This run uses the ASAP7 PDK with modified .lib files. The gates' delay, capacitance and power values were changed, so the results differ from those of the original ASAP7. The other PDK files (.lef, .gds, wire RC) are unchanged.

===== config.mk =====
export PLATFORM = asap7
export DESIGN_NAME = alu_issue_stage
export DESIGN_NICKNAME = d
export VERILOG_FILES = /design/src/rtl/alu_issue_stage_pkg.sv /design/src/rtl/alu_issue_stage_wait_ctr.sv /design/src/rtl/alu_issue_stage.sv
export SDC_FILE = /design/constraint.sdc
export NUM_CORES = 1
export LEC_CHECK = 0
export ABC_AREA = 1
export BC_NLDM_LIB_FILES = /design/modified/asap7sc7p5t_AO_RVT_FF_nldm_211120.lib /design/modified/asap7sc7p5t_INVBUF_RVT_FF_nldm_220122.lib /design/modified/asap7sc7p5t_OA_RVT_FF_nldm_211120.lib /design/modified/asap7sc7p5t_SIMPLE_RVT_FF_nldm_211120.lib /design/modified/asap7sc7p5t_SEQ_RVT_FF_nldm_220123.lib
export BUFFER_PORTS_ARGS = -buffer_cell BUFx3_ASAP7_75t_R
export CORE_UTILIZATION = 51
export CORNER = BC
export CTS_CLUSTER_DIAMETER = 40
export DETAILED_ROUTE_END_ITERATION = 12
export PLACE_DENSITY = 0.89
export SKIP_LAST_GASP = 1
export SLEW_MARGIN = 20
export SYNTH_ARGS = -nofsm -noshare
export SYNTH_HDL_FRONTEND = slang
export SYNTH_SLANG_ARGS = --single-unit

===== constraint.sdc =====
# times in ps, capacitances in fF
create_clock -name clk -period 280 [get_ports clk]
set_input_delay 28 -clock clk [delete_from_list [all_inputs] [get_ports clk]]
set_output_delay 28 -clock clk [all_outputs]
set_load 2 [all_outputs]

===== src/rtl/alu_issue_stage_pkg.sv =====
// Shared definitions for the ALU issue stage: opcode encodings, flag bit
// positions, FSM state type and the per-opcode flag mask.
package alu_issue_stage_pkg;

  localparam logic [2:0] OP_SLA = 3'b000;
  localparam logic [2:0] OP_SRA = 3'b001;
  localparam logic [2:0] OP_ADD = 3'b010;
  localparam logic [2:0] OP_SUB = 3'b011;
  localparam logic [2:0] OP_MUL = 3'b100;
  localparam logic [2:0] OP_AND = 3'b101;
  localparam logic [2:0] OP_OR  = 3'b110;
  localparam logic [2:0] OP_NOT = 3'b111;

  localparam int ZF = 0;
  localparam int OF = 1;
  localparam int NF = 2;

  typedef enum logic [1:0] {
    ST_IDLE = 2'd0,
    ST_EXEC = 2'd1,
    ST_HOLD = 2'd2
  } state_e;

  // Flags the ALU leaves undefined (possibly high-impedance) are forced to
  // constant zero so no unknown value can propagate into the captured flags.
  function automatic logic [2:0] mask_flags(input logic [2:0] op,
                                            input logic [2:0] flags);
    logic [2:0] masked;
    masked = flags;
    case (op)
      OP_AND, OP_OR, OP_NOT: begin
        masked[NF] = 1'b0;
        masked[OF] = 1'b0;
      end
      OP_SRA:  masked[OF] = 1'b0;
      default: masked = flags;
    endcase
    return masked;
  endfunction

endpackage


===== src/rtl/alu_issue_stage_wait_ctr.sv =====
// Loadable 4-bit down-counter that times the ALU settle interval; the zero
// flag tells the issue stage the result may be captured.
module alu_issue_stage_wait_ctr (
  input  logic       clk,
  input  logic       rst,
  input  logic       i_load,
  input  logic [3:0] i_loadVal,
  input  logic       i_dec,
  output logic       o_zero
);

  logic [3:0] r_count;

  // A load takes priority so a back-to-back accept restarts the interval.
  always_ff @(posedge clk or posedge rst) begin
    if (rst) begin
      r_count <= 4'd0;
    end else if (i_load) begin
      r_count <= i_loadVal;
    end else if (i_dec && (r_count != 4'd0)) begin
      r_count <= r_count - 4'd1;
    end
  end

  assign o_zero = (r_count == 4'd0);

endmodule


===== src/rtl/alu_issue_stage.sv =====
// Registered issue/capture stage around an external combinational ALU:
// holds operands stable for a settle interval, then captures result and flags.
module alu_issue_stage
  import alu_issue_stage_pkg::*;
#(
  parameter int DW       = 32,
  parameter int ALU_WAIT = 1,
  parameter int MUL_WAIT = 4
) (
  input  logic          clk,
  input  logic          rst,
  input  logic          in_valid,
  output logic          in_ready,
  input  logic [DW-1:0] in_a,
  input  logic [DW-1:0] in_b,
  input  logic [2:0]    in_op,
  output logic [DW-1:0] alu_a,
  output logic [DW-1:0] alu_b,
  output logic [2:0]    alu_op,
  input  logic [DW-1:0] alu_c,
  input  logic [2:0]    alu_d,
  output logic          out_valid,
  input  logic          out_ready,
  output logic [DW-1:0] out_c,
  output logic [2:0]    out_d,
  output logic [2:0]    sticky_d,
  input  logic          sticky_clr,
  output logic          busy
);

  localparam logic [3:0] ALU_LOAD = 4'(ALU_WAIT - 1);
  localparam logic [3:0] MUL_LOAD = 4'(MUL_WAIT - 1);

  state_e        r_state;
  state_e        w_stateNext;
  logic [DW-1:0] r_aluA;
  logic [DW-1:0] r_aluB;
  logic [2:0]    r_aluOp;
  logic [DW-1:0] r_outC;
  logic [2:0]    r_outD;
  logic [2:0]    r_sticky;

  logic          w_inReady;
  logic          w_accept;
  logic          w_capture;
  logic          w_ctrZero;
  logic          w_ctrDec;
  logic [3:0]    w_ctrLoadVal;
  logic [2:0]    w_maskedFlags;

  assign w_inReady     = (r_state == ST_IDLE) || ((r_state == ST_HOLD) && out_ready);
  assign w_accept      = in_valid && w_inReady;
  assign w_capture     = (r_state == ST_EXEC) && w_ctrZero;
  assign w_ctrDec      = (r_state == ST_EXEC) && !w_ctrZero;
  assign w_ctrLoadVal  = (in_op == OP_MUL) ? MUL_LOAD : ALU_LOAD;
  assign w_maskedFlags = mask_flags(r_aluOp, alu_d);

  alu_issue_stage_wait_ctr u_waitCtr (
    .clk       (clk),
    .rst       (rst),
    .i_load    (w_accept),
    .i_loadVal (w_ctrLoadVal),
    .i_dec     (w_ctrDec),
    .o_zero    (w_ctrZero)
  );

  always_ff @(posedge clk or posedge rst) begin
    if (rst) begin
      r_state <= ST_IDLE;
    end else begin
      r_state <= w_stateNext;
    end
  end

  always_comb begin
    w_stateNext = r_state;
    case (r_state)
      ST_IDLE: begin
        if (w_accept) begin
          w_stateNext = ST_EXEC;
        end
      end
      ST_EXEC: begin
        if (w_ctrZero) begin
          w_stateNext = ST_HOLD;
        end
      end
      ST_HOLD: begin
        if (out_ready) begin
          w_stateNext = in_valid ? ST_EXEC : ST_IDLE;
        end
      end
      default: w_stateNext = ST_IDLE;
    endcase
  end

  // Operands only move on accept, keeping the ALU inputs quiet while it settles.
  always_ff @(posedge clk or posedge rst) begin
    if (rst) begin
      r_aluA  <= '0;
      r_aluB  <= '0;
      r_aluOp <= 3'b000;
    end else if (w_accept) begin
      r_aluA  <= in_a;
      r_aluB  <= in_b;
      r_aluOp <= in_op;
    end
  end

  always_ff @(posedge clk or posedge rst) begin
    if (rst) begin
      r_outC <= '0;
      r_outD <= 3'b000;
    end else if (w_capture) begin
      r_outC <= alu_c;
      r_outD <= w_maskedFlags;
    end
  end

  // A capture coinciding with a clear keeps the new flags rather than losing them.
  always_ff @(posedge clk or posedge rst) begin
    if (rst) begin
      r_sticky <= 3'b000;
    end else if (w_capture) begin
      r_sticky <= (sticky_clr ? 3'b000 : r_sticky) | w_maskedFlags;
    end else if (sticky_clr) begin
      r_sticky <= 3'b000;
    end
  end

  assign in_ready  = w_inReady;
  assign alu_a     = r_aluA;
  assign alu_b     = r_aluB;
  assign alu_op    = r_aluOp;
  assign out_valid = (r_state == ST_HOLD);
  assign out_c     = r_outC;
  assign out_d     = r_outD;
  assign sticky_d  = r_sticky;
  assign busy      = (r_state != ST_IDLE);

endmodule


===== asap7_excerpts/config.mk =====
# Some lines of asap7/config.mk
# A value set with ?= is a default, which the design's own settings replace.
export DONT_USE_CELLS          = *x1p*_ASAP7* *xp*_ASAP7*
export DONT_USE_CELLS          += SDF* ICG*
export IO_PLACER_H             ?= M4
export IO_PLACER_V             ?= M5
export MIN_ROUTING_LAYER       ?= M2
export MIN_CLK_ROUTING_LAYER   ?= M4
export MAX_ROUTING_LAYER       ?= M7

===== asap7_excerpts/tech.lef =====
# Some lines of asap7/lef/asap7_tech_1x_201209.lef
LAYER M1
  TYPE ROUTING ;
  DIRECTION VERTICAL ;
  PITCH 0.036 ;
  WIDTH 0.018 ;
END M1
LAYER M2
  TYPE ROUTING ;
  DIRECTION HORIZONTAL ;
  WIDTH 0.018 ;
  PITCH 0.045 0.036 ;
END M2
LAYER M3
  TYPE ROUTING ;
  DIRECTION VERTICAL ;
  PITCH 0.036 ;
  WIDTH 0.018 ;
END M3
LAYER M4
  TYPE ROUTING ;
  DIRECTION HORIZONTAL ;
  PITCH 0.048 ;
  WIDTH 0.024 ;
END M4
LAYER M5
  TYPE ROUTING ;
  DIRECTION VERTICAL ;
  PITCH 0.048 ;
  WIDTH 0.024 ;
END M5
LAYER M6
  TYPE ROUTING ;
  DIRECTION HORIZONTAL ;
  PITCH 0.064 ;
  WIDTH 0.032 ;
END M6
LAYER M7
  TYPE ROUTING ;
  DIRECTION VERTICAL ;
  PITCH 0.064 ;
  WIDTH 0.032 ;
  TYPE ROUTING ;
  DIRECTION VERTICAL ;
END M7
# Some lines of asap7/lef/asap7sc7p5t_28_R_1x_220121a.lef
SITE asap7sc7p5t
  CLASS CORE ;
  SIZE 0.054 BY 0.270 ;
END asap7sc7p5t

===== asap7_excerpts/setRC.tcl =====
# Some lines of asap7/setRC.tcl
# kohm/um and fF/um, for estimates until the routed wires are extracted.
set_layer_rc -layer M2 -resistance 4.62311E-02 -capacitance 1.84542E-01
set_layer_rc -layer M3 -resistance 3.63251E-02 -capacitance 1.53955E-01
set_layer_rc -layer M4 -resistance 2.03083E-02 -capacitance 1.89434E-01
set_layer_rc -layer M5 -resistance 1.93005E-02 -capacitance 1.71593E-01
set_layer_rc -layer M6 -resistance 1.18619E-02 -capacitance 1.76146E-01
set_layer_rc -layer M7 -resistance 1.25311E-02 -capacitance 1.47030E-01
set_wire_rc -signal -resistance 3.23151E-02 -capacitance 1.73323E-01
set_wire_rc -clock -resistance 5.13971E-02 -capacitance 1.44549E-01

===== asap7_excerpts/modified/cells.lib =====
/* modified .lib: these are not the original PDK's values */
/* An excerpt, not the whole library; the values are the modified ones that the flow read. It holds,
   for a selection of cell families, the type with the most instances after synthesis of run 1. Some
   cells of the worst setup path after synthesis of run 1 are included. Some of that path's arcs
   have their delay table, with only the index points near the path's slews and loads. Further
   tables are examples, with their first few index points only. All files have the units and
   conditions of the first. Other cells, attributes and tables are omitted. */
/* /design/modified/asap7sc7p5t_AO_RVT_FF_nldm_211120.lib (modified) */
library (asap7sc7p5t_AO_RVT_FF_nldm_211120) {
  delay_model : table_lookup;
  capacitive_load_unit (1,ff);
  leakage_power_unit : "1pW";
  time_unit : "1ps";
  voltage_unit : "1V";
  nom_voltage : 0.77;
  lu_table_template (delay_template_7x7_x1) {
    variable_1 : input_net_transition;
    variable_2 : total_output_net_capacitance;
  }
  cell (AO21x1_ASAP7_75t_R) {
    area : 0.08748;
    leakage_power () {
      value : 55.7703;
    }
    pin (Y) {
      direction : output;
      function : "(A1 * A2) + (B)";
      max_capacitance : 46.08;
      timing () {
        related_pin : "A1";
        timing_sense : positive_unate;
        timing_type : combinational;
        cell_rise (delay_template_7x7_x1) {
          index_1 ("5, 10, 20");
          index_2 ("0.72, 1.44");
          values ( \
            "18.3352, 21.7176", \
            "19.6407, 23.0287", \
            "21.8023, 25.2522" \
          );
        }
      }
    }
    pin (A1) {
      direction : input;
      capacitance : 0.502206;
    }
    pin (A2) {
      direction : input;
      capacitance : 0.51368;
    }
    pin (B) {
      direction : input;
      capacitance : 0.513915;
    }
  }
}
/* /design/modified/asap7sc7p5t_INVBUF_RVT_FF_nldm_220122.lib (modified) */
library (asap7sc7p5t_INVBUF_RVT_FF_nldm_211120) {
  lu_table_template (delay_template_7x7_x1) {
    variable_1 : input_net_transition;
    variable_2 : total_output_net_capacitance;
  }
  power_lut_template (power_template_7x7_x1) {
    variable_1 : input_transition_time;
    variable_2 : total_output_net_capacitance;
  }
  cell (BUFx2_ASAP7_75t_R) {
    area : 0.0729;
    leakage_power () {
      value : 42.6195;
    }
    pin (Y) {
      direction : output;
      function : "A";
      max_capacitance : 92.16;
    }
    pin (A) {
      direction : input;
      capacitance : 0.478945;
    }
  }
  cell (BUFx6f_ASAP7_75t_R) {
    area : 0.1458;
    pin (Y) {
      direction : output;
      function : "A";
      max_capacitance : 184.32;
      timing () {
        related_pin : "A";
        timing_sense : positive_unate;
        timing_type : combinational;
        cell_fall (delay_template_7x7_x1) {
          index_1 ("10, 20, 40");
          index_2 ("2.88, 5.76, 11.52");
          values ( \
            "17.9092, 20.0787, 23.7783", \
            "22.0304, 24.2335, 27.8653", \
            "27.9453, 30.2706, 34.0708" \
          );
        }
      }
    }
    pin (A) {
      direction : input;
      capacitance : 1.10652;
    }
  }
  cell (INVx1_ASAP7_75t_R) {
    area : 0.04374;
    leakage_power () {
      value : 18.2651;
    }
    pin (Y) {
      direction : output;
      function : "!A";
      max_capacitance : 46.08;
      timing () {
        related_pin : "A";
        timing_sense : negative_unate;
        timing_type : combinational;
        cell_rise (delay_template_7x7_x1) {
          index_1 ("40, 80");
          index_2 ("1.44, 2.88");
          values ( \
            "15.5401, 21.6551", \
            "20.9981, 29.1496" \
          );
        }
      }
      internal_power () {
        related_pin : "A";
        rise_power (power_template_7x7_x1) {
          index_1 ("5, 10");
          index_2 ("0.72, 1.44, 2.88");
          values ( \
            "0.157675, 0.162391, 0.16626", \
            "0.151814, 0.154652, 0.157525" \
          );
        }
      }
    }
    pin (A) {
      direction : input;
      capacitance : 0.560647;
    }
  }
}
/* /design/modified/asap7sc7p5t_OA_RVT_FF_nldm_211120.lib (modified) */
library (asap7sc7p5t_OA_RVT_FF_nldm_211120) {
  lu_table_template (delay_template_7x7_x1) {
    variable_1 : input_net_transition;
    variable_2 : total_output_net_capacitance;
  }
  power_lut_template (power_template_7x7_x1) {
    variable_1 : input_transition_time;
    variable_2 : total_output_net_capacitance;
  }
  cell (OAI21x1_ASAP7_75t_R) {
    area : 0.11664;
    leakage_power () {
      value : 51.2818;
    }
    pin (Y) {
      direction : output;
      function : "(!A1 * !A2) + (!B)";
      max_capacitance : 46.08;
      timing () {
        related_pin : "A2";
        timing_sense : negative_unate;
        timing_type : combinational;
        cell_rise (delay_template_7x7_x1) {
          index_1 ("10, 20");
          index_2 ("0.72, 1.44");
          values ( \
            "10.3804, 12.6278", \
            "12.5343, 15.1014" \
          );
        }
      }
      internal_power () {
        related_pin : "B";
        when : "(!A1 * A2)";
        rise_power (power_template_7x7_x1) {
          index_1 ("5, 10, 20");
          index_2 ("0.72, 1.44");
          values ( \
            "0.457298, 0.46614", \
            "0.446704, 0.45204", \
            "0.44683, 0.45088" \
          );
        }
      }
    }
    pin (A1) {
      direction : input;
      capacitance : 1.04094;
    }
    pin (A2) {
      direction : input;
      capacitance : 0.906293;
    }
    pin (B) {
      direction : input;
      capacitance : 1.15827;
    }
  }
}
/* /design/modified/asap7sc7p5t_SIMPLE_RVT_FF_nldm_211120.lib (modified) */
library (asap7sc7p5t_SIMPLE_RVT_FF_nldm_250407) {
  lu_table_template (delay_template_7x7) {
    variable_1 : input_net_transition;
    variable_2 : total_output_net_capacitance;
  }
  cell (AND2x2_ASAP7_75t_R) {
    area : 0.08748;
    pin (Y) {
      direction : output;
      function : "(A * B)";
      max_capacitance : 92.16;
      timing () {
        related_pin : "A";
        timing_sense : positive_unate;
        timing_type : combinational;
        cell_rise (delay_template_7x7) {
          index_1 ("10, 20, 40, 80");
          index_2 ("1.44, 2.88");
          values ( \
            "15.0128, 17.4203", \
            "16.6892, 19.1095", \
            "19.1004, 21.5684", \
            "22.3535, 24.9014" \
          );
        }
      }
    }
    pin (A) {
      direction : input;
      capacitance : 0.531595;
    }
    pin (B) {
      direction : input;
      capacitance : 0.54239;
    }
  }
  cell (AND2x4_ASAP7_75t_R) {
    area : 0.1458;
    pin (Y) {
      direction : output;
      function : "(A * B)";
      max_capacitance : 184.32;
      timing () {
        related_pin : "B";
        timing_sense : positive_unate;
        timing_type : combinational;
        cell_rise (delay_template_7x7) {
          index_1 ("10, 20");
          index_2 ("2.88, 5.76");
          values ( \
            "14.886, 17.2785", \
            "17.3611, 19.7676" \
          );
        }
      }
    }
    pin (A) {
      direction : input;
      capacitance : 1.06059;
    }
    pin (B) {
      direction : input;
      capacitance : 1.02206;
    }
  }
  cell (AND3x1_ASAP7_75t_R) {
    area : 0.08748;
    cell_leakage_power : 30.3067;
    leakage_power () {
      value : 30.3067;
    }
    pin (Y) {
      direction : output;
      function : "(A * B * C)";
      max_capacitance : 46.08;
    }
    pin (A) {
      direction : input;
      capacitance : 0.614123;
    }
    pin (B) {
      direction : input;
      capacitance : 0.5757;
    }
    pin (C) {
      direction : input;
      capacitance : 0.606692;
    }
  }
  cell (NAND2x1_ASAP7_75t_R) {
    area : 0.08748;
    cell_leakage_power : 34.3207;
    leakage_power () {
      value : 34.3207;
    }
    pin (Y) {
      direction : output;
      function : "(!A) + (!B)";
      max_capacitance : 46.08;
    }
    pin (A) {
      direction : input;
      capacitance : 0.981872;
    }
    pin (B) {
      direction : input;
      capacitance : 0.9833;
    }
  }
  cell (NAND2x2_ASAP7_75t_R) {
    area : 0.1458;
    pin (Y) {
      direction : output;
      function : "(!A) + (!B)";
      max_capacitance : 92.16;
      timing () {
        related_pin : "B";
        timing_sense : negative_unate;
        timing_type : combinational;
        cell_fall (delay_template_7x7) {
          index_1 ("5, 10, 20");
          index_2 ("1.44, 2.88");
          values ( \
            "7.48204, 9.70671", \
            "9.12498, 11.7904", \
            "11.036, 14.5552" \
          );
        }
      }
    }
    pin (A) {
      direction : input;
      capacitance : 1.91017;
    }
    pin (B) {
      direction : input;
      capacitance : 2.0218;
    }
  }
  cell (NOR2x1_ASAP7_75t_R) {
    area : 0.08748;
    cell_leakage_power : 26.1476;
    leakage_power () {
      value : 26.1476;
    }
    pin (Y) {
      direction : output;
      function : "(!A * !B)";
      max_capacitance : 46.08;
      timing () {
        related_pin : "A";
        timing_sense : negative_unate;
        timing_type : combinational;
        cell_rise (delay_template_7x7) {
          index_1 ("5, 10, 20");
          index_2 ("0.72, 1.44");
          values ( \
            "10.5712, 13.5144", \
            "12.47, 15.5072", \
            "14.9163, 18.5374" \
          );
        }
      }
    }
    pin (A) {
      direction : input;
      capacitance : 1.10033;
    }
    pin (B) {
      direction : input;
      capacitance : 1.11523;
    }
  }
  cell (OR2x2_ASAP7_75t_R) {
    area : 0.08748;
    cell_leakage_power : 57.6715;
    leakage_power () {
      value : 57.6715;
    }
    pin (Y) {
      direction : output;
      function : "(A) + (B)";
      max_capacitance : 92.16;
      timing () {
        related_pin : "A";
        timing_sense : positive_unate;
        timing_type : combinational;
        cell_rise (delay_template_7x7) {
          index_1 ("5, 10");
          index_2 ("1.44, 2.88");
          values ( \
            "20.7114, 24.1265", \
            "22.9744, 26.3807" \
          );
        }
      }
    }
    pin (A) {
      direction : input;
      capacitance : 0.602825;
    }
    pin (B) {
      direction : input;
      capacitance : 0.600644;
    }
  }
  cell (TIEHIx1_ASAP7_75t_R) {
    area : 0.04374;
    cell_leakage_power : 0.717822;
    leakage_power () {
      value : 0.717822;
    }
    pin (H) {
      direction : output;
      function : "1";
    }
  }
  cell (XNOR2x2_ASAP7_75t_R) {
    area : 0.16038;
    cell_leakage_power : 131.21;
    leakage_power () {
      value : 131.21;
    }
    pin (Y) {
      direction : output;
      function : "(A * B) + (!A * !B)";
      max_capacitance : 92.16;
      timing () {
        related_pin : "A";
        timing_sense : non_unate;
        timing_type : combinational;
        cell_rise (delay_template_7x7) {
          index_1 ("5, 10");
          index_2 ("1.44, 2.88");
          values ( \
            "30.2735, 33.5839", \
            "31.9604, 35.2787" \
          );
        }
      }
    }
    pin (A) {
      direction : input;
      capacitance : 1.14717;
    }
    pin (B) {
      direction : input;
      capacitance : 1.0752;
    }
  }
}
/* /design/modified/asap7sc7p5t_SEQ_RVT_FF_nldm_220123.lib (modified) */
library (asap7sc7p5t_SEQ_RVT_FF_nldm_220123) {
  lu_table_template (delay_template_7x7) {
    variable_1 : input_net_transition;
    variable_2 : total_output_net_capacitance;
  }
  power_lut_template (passive_power_template_7x1) {
    variable_1 : input_transition_time;
  }
  cell (DFFASRHQNx1_ASAP7_75t_R) {
    area : 0.37908;
    leakage_power () {
      value : 131.563;
    }
    pin (QN) {
      direction : output;
      function : "IQN";
      max_capacitance : 46.08;
      timing () {
        related_pin : "CLK";
        timing_sense : non_unate;
        timing_type : rising_edge;
        cell_fall (delay_template_7x7) {
          index_1 ("5, 10");
          index_2 ("2.88, 5.76, 11.52");
          values ( \
            "70.6025, 85.1487, 108.608", \
            "72.9247, 87.4666, 110.925" \
          );
        }
      }
    }
    pin (CLK) {
      direction : input;
      capacitance : 0.543404;
      internal_power () {
        when : "(!D * !RESETN * !SETN * !QN)";
        rise_power (passive_power_template_7x1) {
          index_1 ("5, 10, 20");
          values ( \
            "0.464955, 0.458227, 0.451711" \
          );
        }
      }
    }
    pin (D) {
      direction : input;
      capacitance : 0.673303;
    }
    pin (RESETN) {
      direction : input;
      capacitance : 0.867142;
    }
    pin (SETN) {
      direction : input;
      capacitance : 1.25762;
    }
    ff (IQN,IQNN) {
      clear : "!SETN";
      clocked_on : "CLK";
      next_state : "!D";
      preset : "!RESETN";
    }
  }
}

# results with the modified .lib
* Word-level counts from Yosys, hierarchy flattened
Index checks and enable logic that the tools add are counted.
Word-level totals: register bits after elaboration 111, output and inout bits 108, logic and storage cells 47
Cells by class: add/sub/neg operators 1, eq/ne operators 10, mux-type cells 12, bitwise gates (word level) 1, reductions and logical operators 15
Operators by type and width (count):
- == test 3 bit (second input constant) | 4
- two-way mux 2 bit | 4
- two-way mux 4 bit | 2
- two-way mux 3 bit | 2
- case mux 2 bit (3 select lines) | 1
- logical AND 1 bit | 5
- zero test 4 bit | 1
- inequality test 2 x 1 -> 1 bit (second input constant) | 2
- nonzero test 2 bit | 2
- nonzero test 4 bit | 1
- OR reduction 4 bit | 1
- subtractor 4 x 1 -> 4 bit (second input constant) | 1
- == test 3 x 1 -> 1 bit (second input constant) | 1
- two-way mux 1 bit | 3
- bitwise OR 3 bit | 1
- AND reduction 3 bit | 1
- OR reduction 3 bit | 1
- == test 2 x 1 -> 1 bit (second input constant) | 1
- == test 2 bit (second input constant) | 1
- zero test 2 bit | 1
- inequality test 2 bit (second input constant) | 1
- zero test 1 bit | 1
- logical OR 1 bit | 1

* Logic depth before layout (Yosys ltp)
Gate-level depths: netlist of run 1.
depth in word-level cells 6, depth in mapped cells 8

* Hierarchy
From an unflattened synthesis of run 1, not the netlist that was laid out.
Unflattened totals: cells, all modules 622, area, all modules 84.360 um^2
Modules (own cells, without submodules):
- alu_issue_stage | times used 1, cells each 582, area an instance 79.257 um^2, sequential area each 40.562 um^2
- alu_issue_stage_wait_ctr | times used 1, cells each 40, area an instance 5.103 um^2, sequential area each 1.516 um^2

* Worst setup path after synthesis of run 1
Ideal clock, no wire load.
path kind register -> register, from reg r_state[0], to reg r_outC[10] (netlist: out_c[10]), library setup time 23.2 ps, arrival 200.1 ps, data required time 256.8 ps, slack 56.8 ps, stages on the path, launching flop included 8, path buffers 2, period minus slack after synthesis 223.2 ps, path through DFFASRHQNx1 INVx1 AND2x2 AND2x4 NAND2x2 BUFx6f BUFx4f OAI21x1
Between the ends: word-level cells in the longest chain between the ends 2
RTL lines:
- start, declared | line alu_issue_stage.sv:34 | state_e r_state;
- start signal, assigned | line alu_issue_stage.sv:71 | r_state <= w_stateNext;
- == test 2 x 1 -> 1 bit | line alu_issue_stage.sv:53 | assign w_capture = (r_state == ST_EXEC) && w_ctrZero;
- logical AND 1 bit | line alu_issue_stage.sv:53
- end signal, assigned | line alu_issue_stage.sv:115 | r_outC <= alu_c;
- end, declared | line alu_issue_stage.sv:39 | logic [DW-1:0] r_outC;
Every way passes these cells. A chain may end at the register's enable or synchronous reset.

* Final worst setup path of run 1
from reg r_state[0], to reg u_waitCtr.r_count[0]
Between the ends: word-level cells in the longest chain between the ends 5, elaborated cells on any way between the ends 10
RTL lines:
- == test 2 bit | line alu_issue_stage.sv:51 | assign w_inReady = (r_state == ST_IDLE) || ((r_state == ST_HOLD) && out_ready);
- logical AND 1 bit | line alu_issue_stage.sv:51
- logical OR 1 bit | line alu_issue_stage.sv:51
- logical AND 1 bit | line alu_issue_stage.sv:52 | assign w_accept = in_valid && w_inReady;
- two-way mux 4 bit or nonzero test 2 bit (tied branches)
- end signal, assigned | line alu_issue_stage_wait_ctr.sv:19 | r_count <= i_loadVal;
- end signal, assigned | line alu_issue_stage_wait_ctr.sv:21 | r_count <= r_count - 4'd1;
- end, declared | line alu_issue_stage_wait_ctr.sv:12 | logic [3:0] r_count;
Several ways; a longest one is shown, not always the timed one.

* Cells and area after synthesis of run 1, for the excerpt's cell types
Cells by type:
- INVx1 | count 151, area of all instances 6.605 um^2
- DFFASRHQNx1 | count 111, area of all instances 42.078 um^2
- OAI21x1 | count 77, area of all instances 8.981 um^2
- AND3x1 | count 69, area of all instances 6.036 um^2
- AO21x1 | count 68, area of all instances 5.949 um^2
- BUFx2 | count 20, area of all instances 1.458 um^2
- NAND2x1 | count 10, area of all instances 0.875 um^2
- AND2x2 | count 6, area of all instances 0.525 um^2
- NAND2x2 | count 3, area of all instances 0.437 um^2
- BUFx6f | count 2, area of all instances 0.292 um^2
- NOR2x1 | count 2, area of all instances 0.175 um^2
- XNOR2x2 | count 1, area of all instances 0.160 um^2
- AND2x4 | count 1, area of all instances 0.146 um^2
- OR2x2 | count 1, area of all instances 0.087 um^2
- TIEHIx1 | count 1, area of all instances 0.044 um^2
- other types (6) | count 17, area of all instances 1.866 um^2
- all cells | count 540, area of all instances 75.714 um^2

* Slew, load and delay along the worst setup path after synthesis of run 1
Ideal clock, no wire load.
Start of the path: path kind register -> register, clock arrival at the launching flip-flop 0.0 ps
Arcs:
- DFFASRHQNx1 | pins CLK to QN, edges rise to fall, input slew 0.0 ps, output load 3.56 fF, arc delay 71.7 ps, output arrival 71.7 ps
- INVx1 | pins A to Y, edges fall to rise, input slew 45.4 ps, output load 1.57 fF, arc delay 16.9 ps, output arrival 88.6 ps
- AND2x2 | pins A to Y, edges rise to rise, input slew 20.5 ps, output load 2.74 fF, arc delay 18.9 ps, output arrival 107.5 ps
- AND2x4 | pins B to Y, edges rise to rise, input slew 12.7 ps, output load 3.47 fF, arc delay 16.0 ps, output arrival 123.5 ps
- NAND2x2 | pins B to Y, edges rise to fall, input slew 8.9 ps, output load 2.06 fF, arc delay 9.9 ps, output arrival 133.4 ps
- BUFx6f | pins A to Y, edges fall to fall, input slew 20.4 ps, output load 9.51 fF, arc delay 26.7 ps, output arrival 160.2 ps
- BUFx4f | pins A to Y, edges fall to fall, input slew 15.8 ps, output load 9.06 fF, arc delay 27.6 ps, output arrival 187.8 ps
- OAI21x1 | pins A2 to Y, edges fall to rise, input slew 19.7 ps, output load 0.67 fF, arc delay 12.3 ps, output arrival 200.1 ps
At the end point: arrival 200.1 ps, data required time 256.9 ps, slack 56.8 ps

# results with the modified .lib
==> results.json, run 1 <==
{
  "ant_nets": 0,
  "cp_max_fo": 61,
  "first_pass_iters": 4,
  "slew_headroom_pct": 60.3,
  "syn_to_final_growth_pct": 60.9,
  "crit_start": "r_state[0]$_DFFE_PP0P_",
  "synthArstFlopShare_pct": 100,
  "place.gp.congestion": 0.562,
  "synthDistinctLibCells": 21,
  "outcome": "finished clean",
  "grt_pass1_vias": 6852,
  "fin_crit_sh_pct": 97.8,
  "wl_m2_um": 652,
  "ys_ff_latch": 111,
  "clk-insertion-delay-late_ps": 69,
  "ir_drop_v": 0.00988,
  "clk_pin_slew_worst_paths_ps": 34,
  "yosys_warnings": 1,
  "die_area_um2": 201,
  "drc": 0,
  "die_y_um": 14.2,
  "rr_startpoint": "r_state[0]$_DFFE_PP0P_",
  "final_cell_mix": "BUFx2, BUFx3, INVx1, DFFASRHQNx1, TIEHIx1",
  "fin_util_pct": 84.4,
  "tns_ps": 0,
  "required_ps": 330,
  "place.detailed.hpwl_mm": 1.29,
  "drt_iter0_drc": 207,
  "final_common_cell": "BUFx2",
  "cp-start-kind": "register",
  "clock.fmax_mhz": 3650,
  "dr_wl_m4_um": 376,
  "yosysTopAreaCell": "DFFASRHQNx1",
  "netlist.area_leader.share_pct": 55.6,
  "nets": 1213,
  "cts_root_buf": "BUFx4",
  "synth_ff_type": "DFFASRHQNx1",
  "worstMarginPinSlew_ps": 127,
  "clock_sinks": 111,
  "wl_per_cell_um": 1.96,
  "ys_seq_area_share_pct": 55.6,
  "start_util_pct": 52.5,
  "clk_path_buf_depth": 2,
  "gr-total-overflow": 0,
  "maxCapViolations": 0,
  "setup_violations": 0,
  "numCtsBuffers": 9,
  "fin_crit_ps": 274,
  "syn_inst": 540,
  "io_pins": 215,
  "hold_class": "in2reg",
  "vias": 7400,
  "crit_chain": "AND2x2 -> BUFx6f -> INVx1 -> OAI21x1 -> INVx1 -> NAND2x1 -> OAI21x1 -> INVx1",
  "hold_viol_final": 0,
  "cp.arrival_ps": 324,
  "netlist_area_um2": 75.7,
  "die-width_um": 14.2,
  "path_buf_inv": 4,
  "wl_mm": 2.35,
  "p_leak_uw": 0.0326,
  "cp_top_family": "buffers and inverters",
  "numPortBuffers": 214,
  "critical_path_class": "reg2reg",
  "grt_setup_unrepaired": "no",
  "r2r_setup_slack_ps": 6,
  "via_per_inst": 6.18,
  "synth_area_per_cell_um2": 0.140,
  "cts_max_level": 3,
  "yosys-top-cells-area": "DFFASRHQNx1, OAI21x1, INVx1, AND3x1, AO21x1",
  "grt_usage_pct": 13.6,
  "cp-end-kind": "register",
  "core_area_um2": 144,
  "drive_gt1_share_pct": 45.6,
  "grt_start_max_net_pins": 62,
  "antenna_cells": 0,
  "rows": 44,
  "critical-path-max-stage-delay_ps": 74,
  "fin_skew_ps": 5.31,
  "grt_pass1_wl_mm": 3.41,
  "cts_tree": "built",
  "drv_slew": 0,
  "worstHoldStart": "alu_d[2]",
  "power_density_nw_per_um2": 32200,
  "cpMostUsedCell": "INVx1",
  "dr_wl_m3_mm": 1.22,
  "crit_slowest_cell": "DFFASRHQNx1"
}
[worst paths after layout]
path	endpoint	cells after the start
min in group asynchronous	u_waitCtr.r_count[1]$_DFFE_PP0P_	5
worst max-delay path	u_waitCtr.r_count[0]$_DFFE_PP0P_	8
worst min register to register	out_d[0]$_DFFE_PP0P_	3
worst max register to register	u_waitCtr.r_count[0]$_DFFE_PP0P_	8
max in group asynchronous	alu_b[10]$_DFFE_PP0P_	5
worst min-delay path	out_d[2]$_DFFE_PP0P_	5
[flip-flops by register name, summed over array words and instances, names as in the netlist]
register and flops:
alu_a 32, alu_b 32, alu_op 3, out_c 32
out_d 3, r_state 2, sticky_d 3, u_waitCtr.r_count 4
[metrics by stage]
| stage | cells | power, µW | worst slack (ps) | instance area (µm²) | hold slack, ps |
|---|---|---|---|---|---|
| 2_1_floorplan | 650 | 2650 | 43.4 | 80.5 | 19.1 |
| 6_report | 1198 | 3930 | 6.21 | 122 | 8.41 |
| 5_1_grt | 1198 | 4020 | 1.01 | 122 | 6.21 |
| 3_5_place_dp | 934 | 3300 | 34.1 | 101 | 28.4 |
| 3_3_place_gp | 934 | 3280 | 38.4 | 101 | 28.4 |
| 4_1_cts | 1143 | 3850 | 6.12 | 118 | -24.1 |
[cell type report]
| type | count | area (µm²) |
|---|---|---|
| tap | 88 | 2.57 |
| sequential | 111 | 42.1 |
| clock inverter | 3 | 0.277 |
| tie | 111 | 4.86 |
| timing repair buffer | 476 | 38.8 |
| multi-input combinational | 244 | 24.3 |
| clock buffer | 12 | 2.23 |
| fill | 494 | 22.5 |
| inverter | 153 | 6.74 |
[cells by family after synthesis]
family	synth area share, %
buffers and inverters	12.3
AO/OA/AOI/OAI	20.5
flip-flops	55.6
AND/OR/NAND/NOR	11.4
XOR/XNOR	0.212
other	0.0578
[layer usage]
layer,share of wire (%),global-route usage [%],vias to the layer above
M7,0,0,-
M1,-,-,2682
M5,4.6,4.71,2
M2,28,26.8,3840
M6,0,0,0
M4,16,6.46,117
M3,52,28.6,759
[cells in the mapped netlist, types with 3 or more instances]
master         n
DFFASRHQNx1  111
NAND2x2        3
BUFx2         20
INVx1        151
BUFx3          7
AO21x1        68
OAI21x1       77
AND3x1        69
OAI22x1        4
NAND2x1       10
AND2x2         6
[worst register-to-register path, stage delays in order (launching register included)]
cell and delay (ps):
DFFASRHQNx1 74, AND2x2 29, BUFx6f 36, INVx1 55, OAI21x1 19, INVx1 10
NAND2x1 14, OAI21x1 13, INVx1 8
[repair_timing]
item / in CTS / in global routing
gates cloned: 1 / 0
endpoints found under the setup margin: 1 / 1
resized for setup: 4 / 0
pin swaps: 0 / 1
endpoints found under the hold margin: 218 / 31
setup buffers: 1 / 1
hold buffers: 192 / 54
[power by group]
part           internal [µW]  switching, µW
registers               1380           96.8
logic                    991            951
clock network            287            216
total                   2660           1260
Note: power is estimated with default switching activity, not from simulation.
==> run 2, diff against run 1 <==
--- a/config.mk
+++ b/config.mk
@@ -8,11 +8,11 @@
 export ABC_AREA = 1
 export BC_NLDM_LIB_FILES = /design/modified/asap7sc7p5t_AO_RVT_FF_nldm_211120.lib /design/modified/asap7sc7p5t_INVBUF_RVT_FF_nldm_220122.lib /design/modified/asap7sc7p5t_OA_RVT_FF_nldm_211120.lib /design/modified/asap7sc7p5t_SIMPLE_RVT_FF_nldm_211120.lib /design/modified/asap7sc7p5t_SEQ_RVT_FF_nldm_220123.lib
 export BUFFER_PORTS_ARGS = -buffer_cell BUFx3_ASAP7_75t_R
-export CORE_UTILIZATION = 51
+export CORE_UTILIZATION = 46
 export CORNER = BC
 export CTS_CLUSTER_DIAMETER = 40
 export DETAILED_ROUTE_END_ITERATION = 12
-export PLACE_DENSITY = 0.89
+export PLACE_DENSITY = 0.85
 export SKIP_LAST_GASP = 1
 export SLEW_MARGIN = 20
 export SYNTH_ARGS = -nofsm -noshare
==> constraint.sdc (replaced) <==
# times in ps, capacitances in fF
create_clock -name clk -period 230 [get_ports clk]
set_input_delay 11.5 -clock clk [delete_from_list [all_inputs] [get_ports clk]]
set_output_delay 11.5 -clock clk [all_outputs]
set_load 2 [all_outputs]
# results with the modified .lib
==> run 2 against run 1 <==
The run now ends with setup timing unresolved. Sequential share of layout area shrank 3.2 points. Register-to-register slack got worse by 25 ps. Critical endpoint is now alu_a[17]$_DFFE_PP0P_. Hold slack got worse by 5.4 ps. Cell count is 12% higher. Combinational power grew 40%. Fmax rose by 9.9%. Cell area is 10% higher. Count of clock-buffer cells in the layout fell by 2. Setup slack worse by 25 ps. Critical path depth decreased by 1. Non-clock buffer count up 139.
==> results.json, run 2 (same netlist as run 1, synthesis figures left out) <==
{
  "violations": "setup timing",
  "cts_max_level": 3,
  "dpl.cell_count": 949,
  "layout.cells.non_filler": 1344,
  "p_leak_uw": 0.0381,
  "power_density_nw_per_um2": 37000,
  "fin_crit_ps": 249,
  "drv_slew": 0,
  "drive_gt1_share_pct": 52.0,
  "grt_pass1_wl_mm": 3.38,
  "dr_wl_m3_mm": 1.42,
  "crit_chain": "INVx2 -> NAND2x2 -> BUFx6f -> NAND2x2 -> BUFx6f -> BUFx6f -> AO21x1",
  "clock.fmax_mhz": 4020,
  "gr-total-overflow": 0,
  "die-width_um": 14.8,
  "place.gp.congestion": 0.602,
  "cp-end-kind": "register",
  "grt_start_max_net_pins": 40,
  "die_y_um": 14.8,
  "cp.arrival_ps": 298,
  "io_pins": 215,
  "hold_class": "in2reg",
  "rows": 47,
  "pre_cts_ws_ps": -2.55,
  "required_ps": 279,
  "cts_root_buf": "BUFx4",
  "worstMarginPinSlew_ps": 193,
  "syn_to_final_growth_pct": 77.2,
  "dr_wl_m4_um": 393,
  "antenna_cells": 0,
  "cpMostUsedCell": "BUFx6f",
  "nets": 1352,
  "clk_path_buf_depth": 2,
  "cp_max_fo": 11,
  "vias": 8237,
  "cp-start-kind": "register",
  "clock_sinks": 111,
  "grt_pass1_vias": 6878,
  "core_area_um2": 162,
  "ir_drop_v": 0.0114,
  "critical-path-max-stage-delay_ps": 78,
  "grtUsagem2_pct": 24.4,
  "fin_skew_ps": 5.94,
  "hold_viol_final": 0,
  "clk-insertion-delay-late_ps": 69,
  "drc": 0,
  "grt_setup_unrepaired": "yes",
  "cts_tree": "built",
  "drt_iter0_drc": 184,
  "use_m4_pct": 4.85,
  "finalWorstSetupSlack_ps": -19.0,
  "setup_violations": 85,
  "fin_crit_sh_pct": 108,
  "slew_headroom_pct": 39.8,
  "clk_pin_slew_worst_paths_ps": 31,
  "critical_path_class": "reg2reg",
  "outcome": "finished with violations",
  "final_common_cell": "BUFx2",
  "ant_nets": 0,
  "wl_per_cell_um": 2.03,
  "fin_area_um2": 134,
  "start_util_pct": 46.6,
  "final_cell_mix": "BUFx2, BUFx3, INVx1, DFFASRHQNx1, TIEHIx1",
  "wl_mm": 2.73,
  "place_area_um2": 102,
  "grt_usage_pct": 11.8,
  "numCtsBuffers": 9,
  "maxCapViolations": 0,
  "m3_usage_pct": 24.0,
  "hold_depth": 7,
  "via_per_inst": 6.13,
  "power_uw": 4960,
  "die_area_um2": 220,
  "busiest_layer": "M2",
  "place.detailed.hpwl_mm": 1.30,
  "worstRegToRegCells": 7,
  "crit_slowest_cell": "DFFASRHQNx1",
  "first_pass_iters": 4,
  "wl_m2_um": 768,
  "numPortBuffers": 214,
  "fin_util_pct": 82.6
}
-- run 2: changes by cell type in the layout (fill, tap and decap cells not counted), moves of 4 or more --
cell     before  now
BUFx2       246  350
BUFx3       221  236
BUFx12f       0    9
NAND2x2       3    7
NAND2x1      10    6
INVx3         1    5
BUFx6f        7   17
-- run 2: final cells by class --
type                       instances  area (µm²)
clock inverter                     6       0.365
fill                             562        28.3
timing repair buffer             615        51.3
inverter                         153        6.79
tap                               94        2.74
tie                              111        4.86
multi-input combinational        244        24.6
sequential                       111        42.1
clock buffer                      10        1.36
-- run 2: path summary, 6_finish.rpt --
kind                                         from                          endpoint  slack, ps
min in group asynchronous                     rst             alu_a[19]$_DFFE_PP0P_          7
setup reg to reg           r_state[1]$_DFFE_PP0P_             alu_a[17]$_DFFE_PP0P_        -19
max in group asynchronous                     rst             alu_b[28]$_DFFE_PP0P_        136
setup / recovery           r_state[1]$_DFFE_PP0P_             alu_a[17]$_DFFE_PP0P_        -19
hold reg to reg             sticky_d[2]$_DFF_PP0_             sticky_d[2]$_DFF_PP0_         58
hold / removal                          out_ready  u_waitCtr.r_count[0]$_DFFE_PP0P_          3
-- run 2: per-layer routing --
metal | vias up | share of wire, %
M1 | 2961 | -
M2 | 4257 | 28
M3 | 870 | 52
M4 | 141 | 14
M5 | 4 | 4.9
M6 | 4 | 0.037
M7 | - | 0.29
-- run 2: power breakdown --
group	internal [µW]	switching, µW	total, µW
Clock	203	249	452
Sequential	1690	112	1800
Combinational	1460	1250	2710
Total	3340	1610	4960
-- run 2: worst max-delay path, delay by kind of cell, from the launching register on --
kind,cells,cell delay [ps]
buffers and inverters,4,84
flip-flops,1,78
AND/OR/NAND/NOR,2,37
AO/OA/AOI/OAI,1,27
-- run 2: per-stage QoR --
| step | setup TNS, ps | hold WS [ps] |
|---|---|---|
| 2_1_floorplan | 0 | 2.63 |
| 6_report | -734 | 3.04 |
| 5_1_grt | -1269 | 3.61 |
| 3_3_place_gp | 0 | 21.0 |
| 4_1_cts | -52.9 | -40.0 |
| 3_5_place_dp | -2.55 | 20.8 |
-- run 2: timing repair --
item,in CTS,in global routing
resized for setup,10,38
setup endpoints to repair,2,110
endpoints found under the hold margin,164,101
pin swaps,1,35
cloned,1,9
setup buffers,8,12
hold buffers,197,152
